--- src/rtl/fifo_param_pkg.sv ---
// Shared op encodings and width helpers for the parametrised FIFO.
package fifo_param_pkg;

  localparam int OP_W = 3;

  typedef enum logic [OP_W-1:0] {
    OP_IDLE  = 3'd0,
    OP_WR    = 3'd1,
    OP_RD    = 3'd2,
    OP_WRRD  = 3'd3,
    OP_FLUSH = 3'd4
  } op_e;

  // Count must hold 0..DEPTH inclusive, so one bit more than the address.
  function automatic int cntWidth(input int depth);
    return $clog2(depth) + 1;
  endfunction

endpackage

--- src/rtl/fifo_param_if.sv ---
// Producer/consumer handshake bundle for fifo_param.
// Optional almost_full/almost_empty signals exist only when FIFO_PROG_FLAG_EN is defined.
interface fifo_param_if #(
  parameter int DATA_W = 32,
  parameter int DEPTH  = 8
);
  import fifo_param_pkg::*;

  localparam int CNT_W = cntWidth(DEPTH);

  logic              wr_en;
  logic              rd_en;
  logic              flush;
  logic [DATA_W-1:0] din;
  logic [DATA_W-1:0] dout;
  logic [CNT_W-1:0]  data_count;
  logic              full;
  logic              empty;
  logic              wr_ack;
  logic              wr_err;
  logic              rd_ack;
  logic              rd_err;
`ifdef FIFO_PROG_FLAG_EN
  logic              almost_full;
  logic              almost_empty;
`endif

  modport master (
    output wr_en, rd_en, flush, din,
    input  dout, data_count, full, empty, wr_ack, wr_err, rd_ack, rd_err
`ifdef FIFO_PROG_FLAG_EN
    , input almost_full, almost_empty
`endif
  );

  modport slave (
    input  wr_en, rd_en, flush, din,
    output dout, data_count, full, empty, wr_ack, wr_err, rd_ack, rd_err
`ifdef FIFO_PROG_FLAG_EN
    , output almost_full, almost_empty
`endif
  );

endinterface

--- src/rtl/fifo_param_ram.sv ---
// DEPTH x DATA_W storage array: one synchronous write port, one asynchronous read port.
module fifo_param_ram #(
  parameter int DATA_W = 32,
  parameter int DEPTH  = 8,
  parameter int ADDR_W = $clog2(DEPTH)
) (
  input  logic              clk,
  input  logic              we,
  input  logic [ADDR_W-1:0] wAddr,
  input  logic [DATA_W-1:0] wData,
  input  logic [ADDR_W-1:0] rAddr,
  output logic [DATA_W-1:0] rData
);

  logic [DATA_W-1:0] mem [DEPTH];

  // No reset: the pointer logic guarantees an entry is written before it is read.
  always_ff @(posedge clk) begin
    if (we) begin
      mem[wAddr] <= wData;
    end
  end

  assign rData = mem[rAddr];

endmodule

--- src/rtl/fifo_param.sv ---
// Parametrised single-clock FIFO with registered dout, per-request ack/err and sync flush.
// Define FIFO_PROG_FLAG_EN to add the almost_full/almost_empty programmable flags.
module fifo_param #(
  parameter int DATA_W   = 32,
  parameter int DEPTH    = 8,
  parameter int AF_LEVEL = 6,
  parameter int AE_LEVEL = 2
) (
  input  logic         clk,
  input  logic         reset_n,
  fifo_param_if.slave  bus
);
  import fifo_param_pkg::*;

  localparam int ADDR_W = $clog2(DEPTH);
  localparam int CNT_W  = cntWidth(DEPTH);
  localparam logic [CNT_W-1:0] FULL_CNT = CNT_W'(DEPTH);

  if (DEPTH < 2 || (DEPTH & (DEPTH - 1)) != 0 || AF_LEVEL > DEPTH || AE_LEVEL > DEPTH)
  begin : g_badParams
    $error("fifo_param: DEPTH must be a power of two >= 2 and flag levels within 0..DEPTH");
  end

  logic [ADDR_W-1:0] head_q, head_d, tail_q, tail_d;
  logic [CNT_W-1:0]  count_q, count_d;
  logic [DATA_W-1:0] dout_q, dout_d, rData;
  op_e               op_q, op_d;
  logic              wrErr_q, wrErr_d, rdErr_q, rdErr_d;
  logic              full, empty, wrAcc, rdAcc;

  assign full  = (count_q == FULL_CNT);
  assign empty = (count_q == '0);

  // A write into a full FIFO still succeeds when a read frees the oldest slot this edge.
  assign rdAcc = !bus.flush && bus.rd_en && !empty;
  assign wrAcc = !bus.flush && bus.wr_en && (!full || bus.rd_en);

  fifo_param_ram #(
    .DATA_W (DATA_W),
    .DEPTH  (DEPTH),
    .ADDR_W (ADDR_W)
  ) u_ram (
    .clk   (clk),
    .we    (wrAcc),
    .wAddr (tail_q),
    .wData (bus.din),
    .rAddr (head_q),
    .rData (rData)
  );

  always_comb begin
    head_d  = head_q;
    tail_d  = tail_q;
    count_d = count_q;
    dout_d  = '0;
    op_d    = OP_IDLE;
    wrErr_d = 1'b0;
    rdErr_d = 1'b0;
    if (bus.flush) begin
      head_d  = '0;
      tail_d  = '0;
      count_d = '0;
      op_d    = OP_FLUSH;
    end else begin
      wrErr_d = bus.wr_en && !wrAcc;
      rdErr_d = bus.rd_en && !rdAcc;
      count_d = count_q + CNT_W'(wrAcc) - CNT_W'(rdAcc);
      if (wrAcc) begin
        tail_d = tail_q + ADDR_W'(1);
      end
      if (rdAcc) begin
        head_d = head_q + ADDR_W'(1);
        dout_d = rData;
      end
      case ({wrAcc, rdAcc})
        2'b10:   op_d = OP_WR;
        2'b01:   op_d = OP_RD;
        2'b11:   op_d = OP_WRRD;
        default: op_d = OP_IDLE;
      endcase
    end
  end

  always_ff @(posedge clk or negedge reset_n) begin
    if (!reset_n) begin
      head_q  <= '0;
      tail_q  <= '0;
      count_q <= '0;
      dout_q  <= '0;
      op_q    <= OP_IDLE;
      wrErr_q <= 1'b0;
      rdErr_q <= 1'b0;
    end else begin
      head_q  <= head_d;
      tail_q  <= tail_d;
      count_q <= count_d;
      dout_q  <= dout_d;
      op_q    <= op_d;
      wrErr_q <= wrErr_d;
      rdErr_q <= rdErr_d;
    end
  end

  assign bus.dout       = dout_q;
  assign bus.data_count = count_q;
  assign bus.full       = full;
  assign bus.empty      = empty;
  assign bus.wr_ack     = (op_q == OP_WR) || (op_q == OP_WRRD);
  assign bus.rd_ack     = (op_q == OP_RD) || (op_q == OP_WRRD);
  assign bus.wr_err     = wrErr_q;
  assign bus.rd_err     = rdErr_q;

`ifdef FIFO_PROG_FLAG_EN
  assign bus.almost_full  = (count_q >= CNT_W'(AF_LEVEL));
  assign bus.almost_empty = (count_q <= CNT_W'(AE_LEVEL));
`endif

endmodule

--- src/flat_wrapper.sv ---
// flat-port wrapper written by rule: the top's interface ports become plain ports
module fifo_param_flat import fifo_param_pkg::*;
#(
  parameter int DATA_W   = 32,
  parameter int DEPTH    = 8,
  parameter int AF_LEVEL = 6,
  parameter int AE_LEVEL = 2
)
  (clk, reset_n, bus_wr_en, bus_rd_en, bus_flush, bus_din, bus_dout, bus_data_count, bus_full, bus_empty, bus_wr_ack, bus_wr_err, bus_rd_ack, bus_rd_err);
  fifo_param_if #(.DATA_W(DATA_W), .DEPTH(DEPTH)) bus_i ();
  input  logic clk;
  input  logic reset_n;
  input wire logic [$bits(bus_i.wr_en)-1:0] bus_wr_en;
  input wire logic [$bits(bus_i.rd_en)-1:0] bus_rd_en;
  input wire logic [$bits(bus_i.flush)-1:0] bus_flush;
  input wire logic [$bits(bus_i.din)-1:0] bus_din;
  output wire logic [$bits(bus_i.dout)-1:0] bus_dout;
  output wire logic [$bits(bus_i.data_count)-1:0] bus_data_count;
  output wire logic [$bits(bus_i.full)-1:0] bus_full;
  output wire logic [$bits(bus_i.empty)-1:0] bus_empty;
  output wire logic [$bits(bus_i.wr_ack)-1:0] bus_wr_ack;
  output wire logic [$bits(bus_i.wr_err)-1:0] bus_wr_err;
  output wire logic [$bits(bus_i.rd_ack)-1:0] bus_rd_ack;
  output wire logic [$bits(bus_i.rd_err)-1:0] bus_rd_err;
  assign bus_i.wr_en = bus_wr_en;
  assign bus_i.rd_en = bus_rd_en;
  assign bus_i.flush = bus_flush;
  assign bus_i.din = bus_din;
  assign bus_dout = bus_i.dout;
  assign bus_data_count = bus_i.data_count;
  assign bus_full = bus_i.full;
  assign bus_empty = bus_i.empty;
  assign bus_wr_ack = bus_i.wr_ack;
  assign bus_wr_err = bus_i.wr_err;
  assign bus_rd_ack = bus_i.rd_ack;
  assign bus_rd_err = bus_i.rd_err;
  fifo_param #(.DATA_W(DATA_W), .DEPTH(DEPTH), .AF_LEVEL(AF_LEVEL), .AE_LEVEL(AE_LEVEL)) u_core (.clk(clk), .reset_n(reset_n), .bus(bus_i));
endmodule
--- config.mk ---
export PLATFORM = ihp-sg13g2
export DESIGN_NAME = fifo_param_flat
export DESIGN_NICKNAME = d
export VERILOG_FILES = /design/src/rtl/fifo_param_pkg.sv /design/src/rtl/fifo_param_if.sv /design/src/rtl/fifo_param_ram.sv /design/src/rtl/fifo_param.sv /design/src/flat_wrapper.sv
export SDC_FILE = /design/constraint.sdc
export NUM_CORES = 1
export LEC_CHECK = 0
export ABC_AREA = 1
export BUFFER_PORTS_ARGS = -buffer_cell sg13g2_buf_2
export CORE_MARGIN = 18
export CORE_UTILIZATION = 45
export DETAILED_ROUTE_END_ITERATION = 7
export MAX_ROUTING_LAYER = Metal4
export PLACE_DENSITY_LB_ADDON = 0.3
export SLEW_MARGIN = 20
export SYNTH_ARGS = -nofsm -noshare
export SYNTH_HDL_FRONTEND = slang
export SYNTH_SLANG_ARGS = --single-unit
--- constraint.sdc ---
create_clock -name clk -period 1.6 [get_ports clk]
set_clock_uncertainty 0.2 [all_clocks]
set_input_delay 0.24 -clock clk [delete_from_list [all_inputs] [get_ports clk]]
set_output_delay 0.24 -clock clk [all_outputs]
set_load 0.05 [all_outputs]
---- After elaboration in Yosys (flattened, before gate mapping) ----
Memory sizes are Yosys's and may differ from the RTL's.
Index checks and enable logic that the tools add are counted.
cells by class
  equal/unequal tests ..................... 7
  $add $sub $neg .......................... 4
  reductions and logical operators ........ 17
  mux-type cells .......................... 13
operator list
  cell                                                 number
  2-to-1 mux 32 bit                                    2
  2-to-1 mux 3 bit                                     5
  adder 3 x 1 -> 3 bit, second input constant          2
  equality test 3 x 2 -> 1 bit, second input constant  2
  logical AND 1 bit                                    6
  one-hot mux 2 bit (3 select lines)                   1
  logical NOT 1 bit                                    5
  adder 4 x 1 -> 4 bit                                 1
  equality test 2 bit, second input constant           2
  equality test 4 bit, second input constant           1
  logical NOT 4 bit                                    1
  2-to-1 mux 1 bit                                     4
  2-to-1 mux 4 bit                                     1
  nonzero test 2 bit                                   2
  subtractor 4 x 1 -> 4 bit                            1
  equality test 3 x 1 -> 1 bit, second input constant  1
  logical OR 1 bit                                     3
  equality test 2 x 1 -> 1 bit, second input constant  1
word-level totals
  register bits ........................... 47
  memories kept ........................... 1
  bits in writable memories ............... 256
  input bits .............................. 37
memories
  memory            depth  bits a word  rd ports  clocked after Yosys merged registers in  wr ports  line                  text
  u_core.u_ram.mem  8      32           1         0                                        1         fifo_param_ram.sv:15  logic [DATA_W-1:0] mem [DEPTH];

---- Longest topological paths before layout ----
Gate-level depths: netlist of run 1.
  depth after elaboration ................. 7
  mapped depth ............................ 11

---- Cells and area by module ----
From an unflattened synthesis of run 1, not the netlist that was laid out.
second synthesis, totals
  cell total of the unflattened synthesis .. 1807
  area, all modules ....................... 28306.5 µm²
modules (own cells, without submodules)
  module          times used  area an instance (µm²)  cells each  seq. area each (µm²)
  fifo_param_ram  1           25129.4                 1660        12541.1
  fifo_param      1           3177.0                  147         2302.5

---- Least setup slack after synthesis of run 1 ----
OpenSTA, ideal clock, no wires.
  path kind ............................... register -> output
  from .................................... reg u_core.count_q[3] (netlist: u_core.bus.data_count[3])
  to ...................................... out bus_full
  required time ........................... 1160 ps
  path slack .............................. 92 ps
  arrival ................................. 1068 ps
  stages on the path, launching flop included .. 3
  cell sequence ........................... dfrbpq_1 > inv_1 > nor4_1
between the ends
  longest elaborated chain between the ends .. 1
RTL lines
  what                    line                text
  start, declared         fifo_param.sv:25    logic [CNT_W-1:0] count_q, count_d;
  start signal, assigned  fifo_param.sv:96    count_q <= count_d;
  equality test 4 bit     fifo_param.sv:31    assign full = (count_q == FULL_CNT);
  end, declared           flat_wrapper.sv:19  output wire logic [$bits(bus_i.full)-1:0] bus_full;
No other way between the ends.

---- Worst setup path in the final report of run 1 ----
  from .................................... reg u_core.count_q[0] (netlist: u_core.bus.data_count[0])
  to ...................................... mem u_core.u_ram.mem[2][12]
between the ends
  longest elaborated chain between the ends .. 6
RTL lines
  what                                    line                  text
  equality test 4 bit                     fifo_param.sv:31
  logical NOT 1 bit                       fifo_param.sv:36      assign wrAcc = !bus.flush && bus.wr_en && (!full || bus.rd_en);
  logical OR 1 bit                        fifo_param.sv:36
  logical AND 1 bit                       fifo_param.sv:36
  2-to-1 mux 1 bit                        fifo_param_ram.sv:19  if (we) begin
  2-to-1 mux 1 bit (implied by the code)  fifo_param_ram.sv:20  mem[wAddr] <= wData;
  end, declared                           fifo_param_ram.sv:15
No other way between the ends.

==> results of run 1 <==
[registers in the layout (all words and copies together), names as in the netlist]
register and flops:
u_core.tail_q 3, u_core.bus.dout 32, u_core.bus.wr_err 1, u_core.bus.data_count 4, u_core.head_q 3, u_core.bus.rd_err 1, u_core.op_q 3, u_core.u_ram.mem 256
[layout by cell type (no fill, tap or decap), drive strengths merged, types with 36 or more instances in the layout]
master,instances
a22oi,37
a21oi,224
dfrbpq,303
buf,323
o21ai,196
nand2,166
tiehi,256
nor2,136
nand3,68
inv,113
dlygate4sd3,36
[area by class of cell]
cell class | count | area [um2]
fillers | 2912 | 23400
flip-flops and latches | 303 | 14800
multi-input cells | 888 | 7800
repair buffers | 310 | 3250
clock buffers | 49 | 2030
tie cells | 256 | 1860
inverters | 112 | 615
clock inverters | 1 | 5.44
[metrics by stage]
step	total power, mW	setup WS [ns]
final	21.9	0.0808
after detailed placement	15.7	-0.0876
after global placement	15.6	-0.0215
after floorplan	14.7	0.0918
after global routing	22.7	-0.0273
after CTS	22.0	0.00874
[layer usage]
layer / vias to the layer above / GRT usage [%] / part of all wire (%)
Metal5: - / - / 0
Metal4: 0 / 0.0532 / 2.3
Metal3: 190 / 13.1 / 43
Metal2: 4970 / 20.8 / 54
Metal1: 5729 / - / -
[where the power goes]
part | internal (mW) | switching [mW]
combinational | 1.17 | 1.89
sequential | 12.3 | 0.420
clock | 4.03 | 2.16
total | 17.5 | 4.47
[logic make-up (layout without fill, tap and decap cells)]
family                    Yosys count  in the layout
AOI/OAI and AO/OA                 458            458
xor gates and xnor gates            2              2
buffers and inverters             217            472
DFF                               303            303
other                               1            256
and+or+nand+nor                   428            428
[worst paths after layout]
path	from	to	slack, ns
setup / recovery	u_core.bus.data_count[0]	u_core.u_ram.mem[2][12]	0.08
setup reg to reg	u_core.bus.data_count[0]	u_core.u_ram.mem[2][12]	0.08
max in group asynchronous	reset_n	u_core.bus.dout[21]	0.42
hold reg to reg	u_core.u_ram.mem[3][3]	u_core.u_ram.mem[3][3]	0.09
hold / removal	bus_flush	u_core.op_q[2]	0.05
min in group asynchronous	reset_n	u_core.bus.rd_err	0.36
[worst max-delay path, cell delays in order (launching register included)]
cell	delay, ns
dfrbpq_2	0.21
inv_2	0.05
nand4_1	0.06
nand2_2	0.13
inv_2	0.06
nand2_2	0.11
nor3_2	0.15
buf_2	0.17
buf_2	0.14
nor2_1	0.05
a21oi_1	0.07
[what timing repair did]
| item | CTS | global route |
|---|---|---|
| hold buffers | 36 | 0 |
| setup endpoints to repair | 1 | 201 |
| resized for setup | 1 | 27 |
| hold endpoints to repair | 68 | 0 |
| pin swaps | 0 | 4 |
| setup buffers | 0 | 4 |
==> results.cfg, run 1 <==
[grt]
grt_use_total_pct = 11.5
grt_start_max_net_pins = 9
grt_pass1_wl_um = 73100
overflow = 0
antenna_found_initial = 0
grt_pass1_vias = 11200

[cts]
clk_transition_reported_paths_ns = 0.02
cts.path.max_buffers = 3
root_buffer = buf_8
cts_buffers = 47
clock_latency_ns = 0.30
h-tree-depth = 3
cts_tree = built
clock-sinks = 303

[layout]
antenna_cells = 0
num-nets-final = 1955
utilization_pct = 56.5
stdcell_count = 1919
fin_area_um2 = 30400
areaGrowthSynthToFinish_pct = 23.7
layout-drive-gt1-share_pct = 12.3

[floorplanning]
design.core.area_um2 = 53800
initial_core_util_pct = 45.7
die-area_um2 = 72800
row_count = 61
taps = 0
die-width_um = 270
die_h_um = 270
io_pins = 79

[hold_path]
worstHoldPathCells = 2
hold_class = in -> reg

[sta]
fin_crit_ns = 1.52
drv_slew = 0
max-slew-margin-rel_pct = 88.1
tightest_slew_ns = 0.299
fin_crit_sh_pct = 95.0
setup_viol = 0
timing.hold.ws_ns = 0.0514
finalHoldViolCount = 0
fmax_mhz = 658
rsz0062_at_grt = true
tns_ns = 0
drv_fanout = 0

[setup_path]
cp.required_ns = 1.57
arrival_ns = 1.49
cp-end-kind = flop
critPathMaxFanout = 8
path_class = reg -> reg
rr_worst_depth = 10
startpoint_type = flop

[placed_design]
place_area_um2 = 27700
gp_congestion = 0.590
dpl.hpwl_um = 34800
dp.cells = 1829
io_buffers = 78

[synth]
synth.area.top_cells = dfrbpq_1 60%, a21oi_1 8.2%, o21ai_1 7.2%, nand2_1 4.8%, nor2_1 3.9%
synth_flop_cell = dfrbpq_1
syn-instance-count = 1409
synth_most_common_cell = dfrbpq_1
post_synth.cell_area_avg_um2 = 17.4
synth-seq-area-share_pct = 60.4
ys_types = 27
synth_area_leader_cell = dfrbpq_1
yosys.area_share.simple_pct = 14.3
yosysTopAreaCellShare_pct = 60.4
muxShareOfSynthArea_pct = 0
synth_comb_area_leader = compound AO/OA/AOI/OAI gates
synth_seq_cells = 303
yosys_warnings = 1
synthXorXnorAreaFrac_pct = 0.118
synth_compound_area_share_pct = 17.2
ys_top_cells_by_count = 303 x dfrbpq_1, 223 x a21oi_1, 196 x o21ai_1, 163 x nand2_1, 132 x nor2_1
synth_area_um2 = 24600

[drt]
drc = 0
finalWirelength_um = 46400
ant_nets = 0
metal3_length_um = 20200
route.metal4.wl_um = 1050
drt_pass1_iterations = 4
route.layer.metal2.wl_um = 25200
viasPerCell = 5.67
vias = 10900
wire_per_inst_um = 24.2
drt_iter0_markers = 539

[job]
cap_viol_max_count = 0

[pwr]
power.density_nw_per_um2 = 721
p_leak_nw = 1640
peakVddDrop_mv = 12.9

[run_status]
status = completed
Note: power is estimated with default switching activity, not from simulation.
==> run 2: changes to the inputs <==
- MAX_ROUTING_LAYER: Metal4 -> unset
==> run 2 against run 1 <==
  * Total power barely moved
  * Combinational power hardly changed
  * Final cell count stayed put
  * Hold slack lost 0.0063 ns
  * Die area unchanged
  * Critical path type unchanged
  * Largest cell class unchanged
  * Highest routed layer unchanged
==> results.cfg, run 2 (synthesis gave the netlist of run 1 again) <==
[layout]
stdcell_count = 1919
largest_register_ff_count = 256
final_cell_mix = 302 x dfrbpq_1, 256 x tiehi, 223 x a21oi_1
layout-drive-gt1-share_pct = 12.3
num-nets-final = 1955
final_common_cell = dfrbpq_1
nFillCells = 2910
utilization_pct = 56.5
antenna_cells = 0
areaGrowthSynthToFinish_pct = 23.7
regMostFlops = u_core.u_ram.mem

[drt]
drc = 0
route.layer.metal2.wl_um = 25200
metal3_length_um = 20200
vias = 10900
drt_pass1_iterations = 5
viasPerCell = 5.67
ant_nets = 0
finalWirelength_um = 46300
route.metal4.wl_um = 896
wire_per_inst_um = 24.1
drt_iter0_markers = 530

[cts]
cts_tree = built
cts.path.max_buffers = 3
root_buffer = buf_8
clock-sinks = 303
cts_buffers = 47
h-tree-depth = 3
clock_latency_ns = 0.30
clk_transition_reported_paths_ns = 0.02

[pwr]
pwr-share-clk_pct = 28.2
power_switching_mw = 4.45
power.density_nw_per_um2 = 720
p_leak_nw = 1640
swShare_pct = 20.3
peakVddDrop_mv = 12.9
p_total_mw = 21.9
combPwrFrac_pct = 13.9
p_int_mw = 17.5
power_frac_seq_pct = 57.9

[grt]
overflow = 0
grt_pass1_vias = 11100
grt_start_max_net_pins = 9
grt_pass1_wl_um = 72900
grt_use_total_pct = 8.28
antenna_found_initial = 0

[setup_path]
cp_cell_sequence = inv_2, nand4_1, nand2_2, nor2_2, inv_2, nor2_2, nand2_2, buf_2, buf_8, o21ai_1
critPathMaxFanout = 8
path_class = reg -> reg
cp_slowest_stage_delay_ns = 0.21
slowest_stage = dfrbpq_2
startpoint_type = flop
critPathBufInv = 4
critical-path-top-delay-family = simple AND/OR/NAND/NOR gates
cp.required_ns = 1.56
cp-end-kind = flop
arrival_ns = 1.48

[floorplanning]
taps = 0
design.core.area_um2 = 53800
die-area_um2 = 72800
io_pins = 79
die_h_um = 270
die-width_um = 270
initial_core_util_pct = 45.7
row_count = 61

[sta]
finalHoldViolCount = 0
fin_crit_sh_pct = 95.0
rsz0062_at_grt = true
tightest_slew_ns = 0.285
max-slew-margin-rel_pct = 88.6
fin_crit_ns = 1.52
drv_slew = 0
fmax_mhz = 658
drv_fanout = 0
worst_slack_ns = 0.0799
setup_viol = 0
tns_ns = 0

[placed_design]
pre_cts_ws_ns = -0.0876
dpl.hpwl_um = 34800
io_buffers = 78
gp_congestion = 0.477
dp.cells = 1829

[hold_path]
hold_class = in -> reg

[job]
cap_viol_max_count = 0

[run_status]
status = completed
[run 2: worst paths after layout]
| path | start | depth (start not counted) | endpoint | slack (ns) |
|---|---|---|---|---|
| setup reg to reg | u_core.bus.data_count[0] | 10 | u_core.u_ram.mem[7][4] | 0.08 |
| max in group asynchronous | reset_n | 4 | u_core.bus.dout[21] | 0.42 |
| hold reg to reg | u_core.u_ram.mem[3][9] | 2 | u_core.u_ram.mem[3][9] | 0.09 |
| hold / removal | bus_flush | 2 | u_core.op_q[2] | 0.05 |
| setup / recovery | u_core.bus.data_count[0] | 10 | u_core.u_ram.mem[7][4] | 0.08 |
| min in group asynchronous | reset_n | 2 | u_core.bus.rd_err | 0.36 |
[run 2: through the flow]
stage | hold WS [ns] | instance area (um2)
2_1_floorplan | 0.0668 | 26400
3_3_place_gp | 0.0775 | 27700
3_5_place_dp | 0.0809 | 27700
4_1_cts | 0.0277 | 30300
5_1_grt | 0.0379 | 30400
6_report | 0.0452 | 30400
[run 2: final cells by class]
type | count | area (um2) | area share (%)
timing repair buffer | 310 | 3260 | 10.7
clock inverter | 1 | 5.44 | 0.0179
inverter | 112 | 615 | 2.02
clock buffer | 49 | 2030 | 6.66
multi-input combinational | 888 | 7800 | 25.7
sequential | 303 | 14800 | 48.8
tie | 256 | 1860 | 6.11
[run 2: power groups by stage]
stage / clock, mW / sequential, mW / combinational [mW]
6_report: 6.18 / 12.7 / 3.05
5_1_grt: 6.53 / 12.8 / 3.42
4_1_cts: 6.27 / 12.7 / 3.04
3_5_place_dp: 0 / 12.8 / 2.96
3_3_place_gp: 0 / 12.7 / 2.90
2_1_floorplan: 0 / 12.9 / 1.76
[run 2: repair_timing]
item,4_1_cts,5_1_grt
setup buffers,0,4
pin swaps,0,4
endpoints found under the hold margin,68,0
hold buffers,36,0
gates cloned,0,0
setup endpoints to repair,1,200
gates resized for setup,1,28
[run 2: per-layer routing]
| metal | GRT usage, % | share of wire [%] |
|---|---|---|
| Metal4 | 0.0532 | 1.9 |
| Metal3 | 13.1 | 44 |
| Metal2 | 20.7 | 54 |
| Metal5 | 0 | 0 |
==> run 3: changes to the inputs <==
- SYNTH_HIERARCHICAL: unset -> 1
- TNS_END_PERCENT: unset -> 5
==> run 3 against run 2 <==
  * Largest cell class unchanged
  * Largest power group unchanged
  * Die area is 13% higher
  * Global-route usage shrank 0.31 points
  * Clock power grew 0.8%
  * Synthesized cell count is 28% higher
  * Combinational power grew 54%
==> results.cfg, run 3 <==
[sta]
finalHoldViolCount = 0
worst_slack_ns = 0.117
setup_viol = 0
tns_ns = 0
drv_slew = 0
rsz0062_at_grt = true
max-slew-margin-rel_pct = 88.2
fin_crit_ns = 1.48
tightest_slew_ns = 0.295
fmax_mhz = 674
drv_fanout = 0
fin_crit_sh_pct = 92.7

[job]
cap_viol_max_count = 0

[setup_path]
slowest_stage = dfrbpq_1
r2r_slack_ns = 0.12
cp-end-kind = flop
path_class = reg -> reg
arrival_ns = 1.46
critPathMaxFanout = 8
critical-path-top-delay-family = buffers and inverters
cp.required_ns = 1.58
r2r_end = u_core/u_ram/mem[3][20]
r2r-start = u_core/bus.data_count[3]
cp_cell_sequence = inv_1, nor2_2, nand3_1, nand2_1, inv_2, nand2_2, inv_1, nand2_2, buf_4, buf_4, nand2_1, o21ai_1
startpoint_type = flop
rr_worst_depth = 12
critPathBufInv = 5
cp_slowest_stage_delay_ns = 0.21

[placed_design]
dpl.hpwl_um = 37400
io_buffers = 78
gp_congestion = 0.481
pre_cts_ws_ns = -0.00697

[grt]
busiest_layer = Metal2
antenna_found_initial = 0
gr-usage-metal2_pct = 18.9
grt_start_max_net_pins = 9
grt_pass1_vias = 12000
overflow = 0
metal3_usage_pct = 13.4
grt_use_total_pct = 7.97
grt_pass1_wl_um = 78100
use_metal4_pct = 0.0575

[synth]
synth_area_leader_cell = dfrbpq_1
syn-instance-count = 1807
yosys_warnings = 5
synth-seq-area-share_pct = 52.4
synth.area.top_cells = dfrbpq_1 52%, nand2_1 15%, o21ai_1 7.3%, buf_8 4.2%, inv_1 3.9%
yosysTopAreaCellShare_pct = 52.4
synth_area_um2 = 28300
synth_flop_cell = dfrbpq_1
synth_seq_cells = 303
ys_top_cells_by_count = 580 x nand2_1, 303 x dfrbpq_1, 227 x o21ai_1, 204 x inv_1, 73 x nor2b_1
post_synth.cell_area_avg_um2 = 15.7
synth_most_common_cell = nand2_1
ys_types = 27

[layout]
num-nets-final = 2324
layout-drive-gt1-share_pct = 12.2
final_cell_mix = 580 x nand2_1, 303 x dfrbpq_1, 256 x tiehi
final_common_cell = nand2_1
antenna_cells = 0
largest_register_ff_count = 256
areaGrowthSynthToFinish_pct = 14.8
regMostFlops = u_core/u_ram/mem

[drt]
drt_iter0_markers = 517
drc = 0
wire_per_inst_um = 21.7
drt_pass1_iterations = 4
finalWirelength_um = 49700
viasPerCell = 5.14
ant_nets = 0
vias = 11800

[cts]
cts.path.max_buffers = 3
clock_latency_ns = 0.31
clock-sinks = 303
h-tree-depth = 3
root_buffer = buf_8
clk_transition_reported_paths_ns = 0.03
cts_buffers = 47
cts_tree = built

[floorplanning]
initial_core_util_pct = 45.3
taps = 0
die-width_um = 287
die_h_um = 287
die-area_um2 = 82300
io_pins = 79
row_count = 66
design.core.area_um2 = 62500

[pwr]
power_frac_seq_pct = 56.3
p_total_mw = 25.0
power.density_nw_per_um2 = 770
pwr-share-clk_pct = 24.9
peakVddDrop_mv = 20.0
combPwrFrac_pct = 18.8
p_leak_nw = 2040
power_switching_mw = 5.52
swShare_pct = 22.1
p_int_mw = 19.5

[hold_path]
hold_class = in -> reg
min_from = bus_din[11]
holdPathEnd = u_core/u_ram/mem[7][11]
worstHoldPathCells = 3

[run_status]
status = completed
-- run 3: worst reg2reg max path: stages (launching register included) --
cell      delay, ns
dfrbpq_1       0.21
inv_1          0.06
nor2_2         0.06
nand3_1        0.11
nand2_1        0.08
inv_2          0.06
nand2_2        0.04
inv_1          0.07
nand2_2        0.07
buf_4          0.14
buf_4          0.13
nand2_1        0.07
o21ai_1        0.05
-- run 3: final cells by class --
type                    count  area, um2
clock buffers              49       2030
clock inverters             1       5.44
fillers                  3621      30000
inverters                 207       1140
multi-input cells        1188       9810
flip-flops and latches    303      14800
tie cells                 256       1860
repair buffers            284       2790
-- run 3: metrics by stage --
| stage | std cells | hold slack [ns] | utilization (%) | cell area, um2 |
|---|---|---|---|---|
| after detailed placement | 2232 | 0.0799 | 48.5 | 30300 |
| after global routing | 2288 | 0.0209 | 52.0 | 32500 |
| final | 2288 | 0.0488 | 52.0 | 32500 |
| after CTS | 2287 | 0.00426 | 51.9 | 32400 |
| after floorplan | 2062 | 0.0641 | - | 30200 |
| after global placement | 2232 | 0.0748 | 48.5 | 30300 |
-- run 3: cell families after synthesis --
group | Yosys count | synth area share, %
simple gates | 887 | 25.0
xor+xnor | 2 | 0.103
other cells | 1 | 0.0256
flops | 303 | 52.4
buf+inv | 315 | 12.9
compound gates | 299 | 9.60
-- run 3: power groups by stage --
stage               registers [mW]  logic (mW)  clock network, mW
finish                        14.1        4.70               6.23
global route                  14.3        5.32               6.58
CTS                           14.1        4.71               6.30
detailed placement            14.2        4.67                  0
global placement              14.1        4.55                  0
floorplan                     14.2        3.48                  0
-- run 3: worst max path at each step --
stage                             start                 endpoint  cells after the start
2_1_floorplan  u_core/bus.data_count[1]  u_core/u_ram/mem[2][10]                     10
3_3_place_gp                  bus_wr_en  u_core/u_ram/mem[7][10]                     10
3_5_place_dp                  bus_wr_en  u_core/u_ram/mem[7][10]                     10
4_1_cts        u_core/bus.data_count[3]  u_core/u_ram/mem[3][20]                     12
5_1_grt        u_core/bus.data_count[3]  u_core/u_ram/mem[3][16]                     12
6_report       u_core/bus.data_count[3]  u_core/u_ram/mem[3][20]                     12
-- run 3: routing by layer --
metal	share of wire, %	routed length [um]
Metal4	1.5	738
Metal3	46	22900
Metal2	52	26100
Metal5	0	0
-- run 3: repair_timing --
action                                  in CTS  in global routing
setup buffers                                0                  1
gates resized for setup                      0                 14
hold endpoints to repair                     9                  3
endpoints found under the setup margin       0                174
hold buffers                                 5                  1
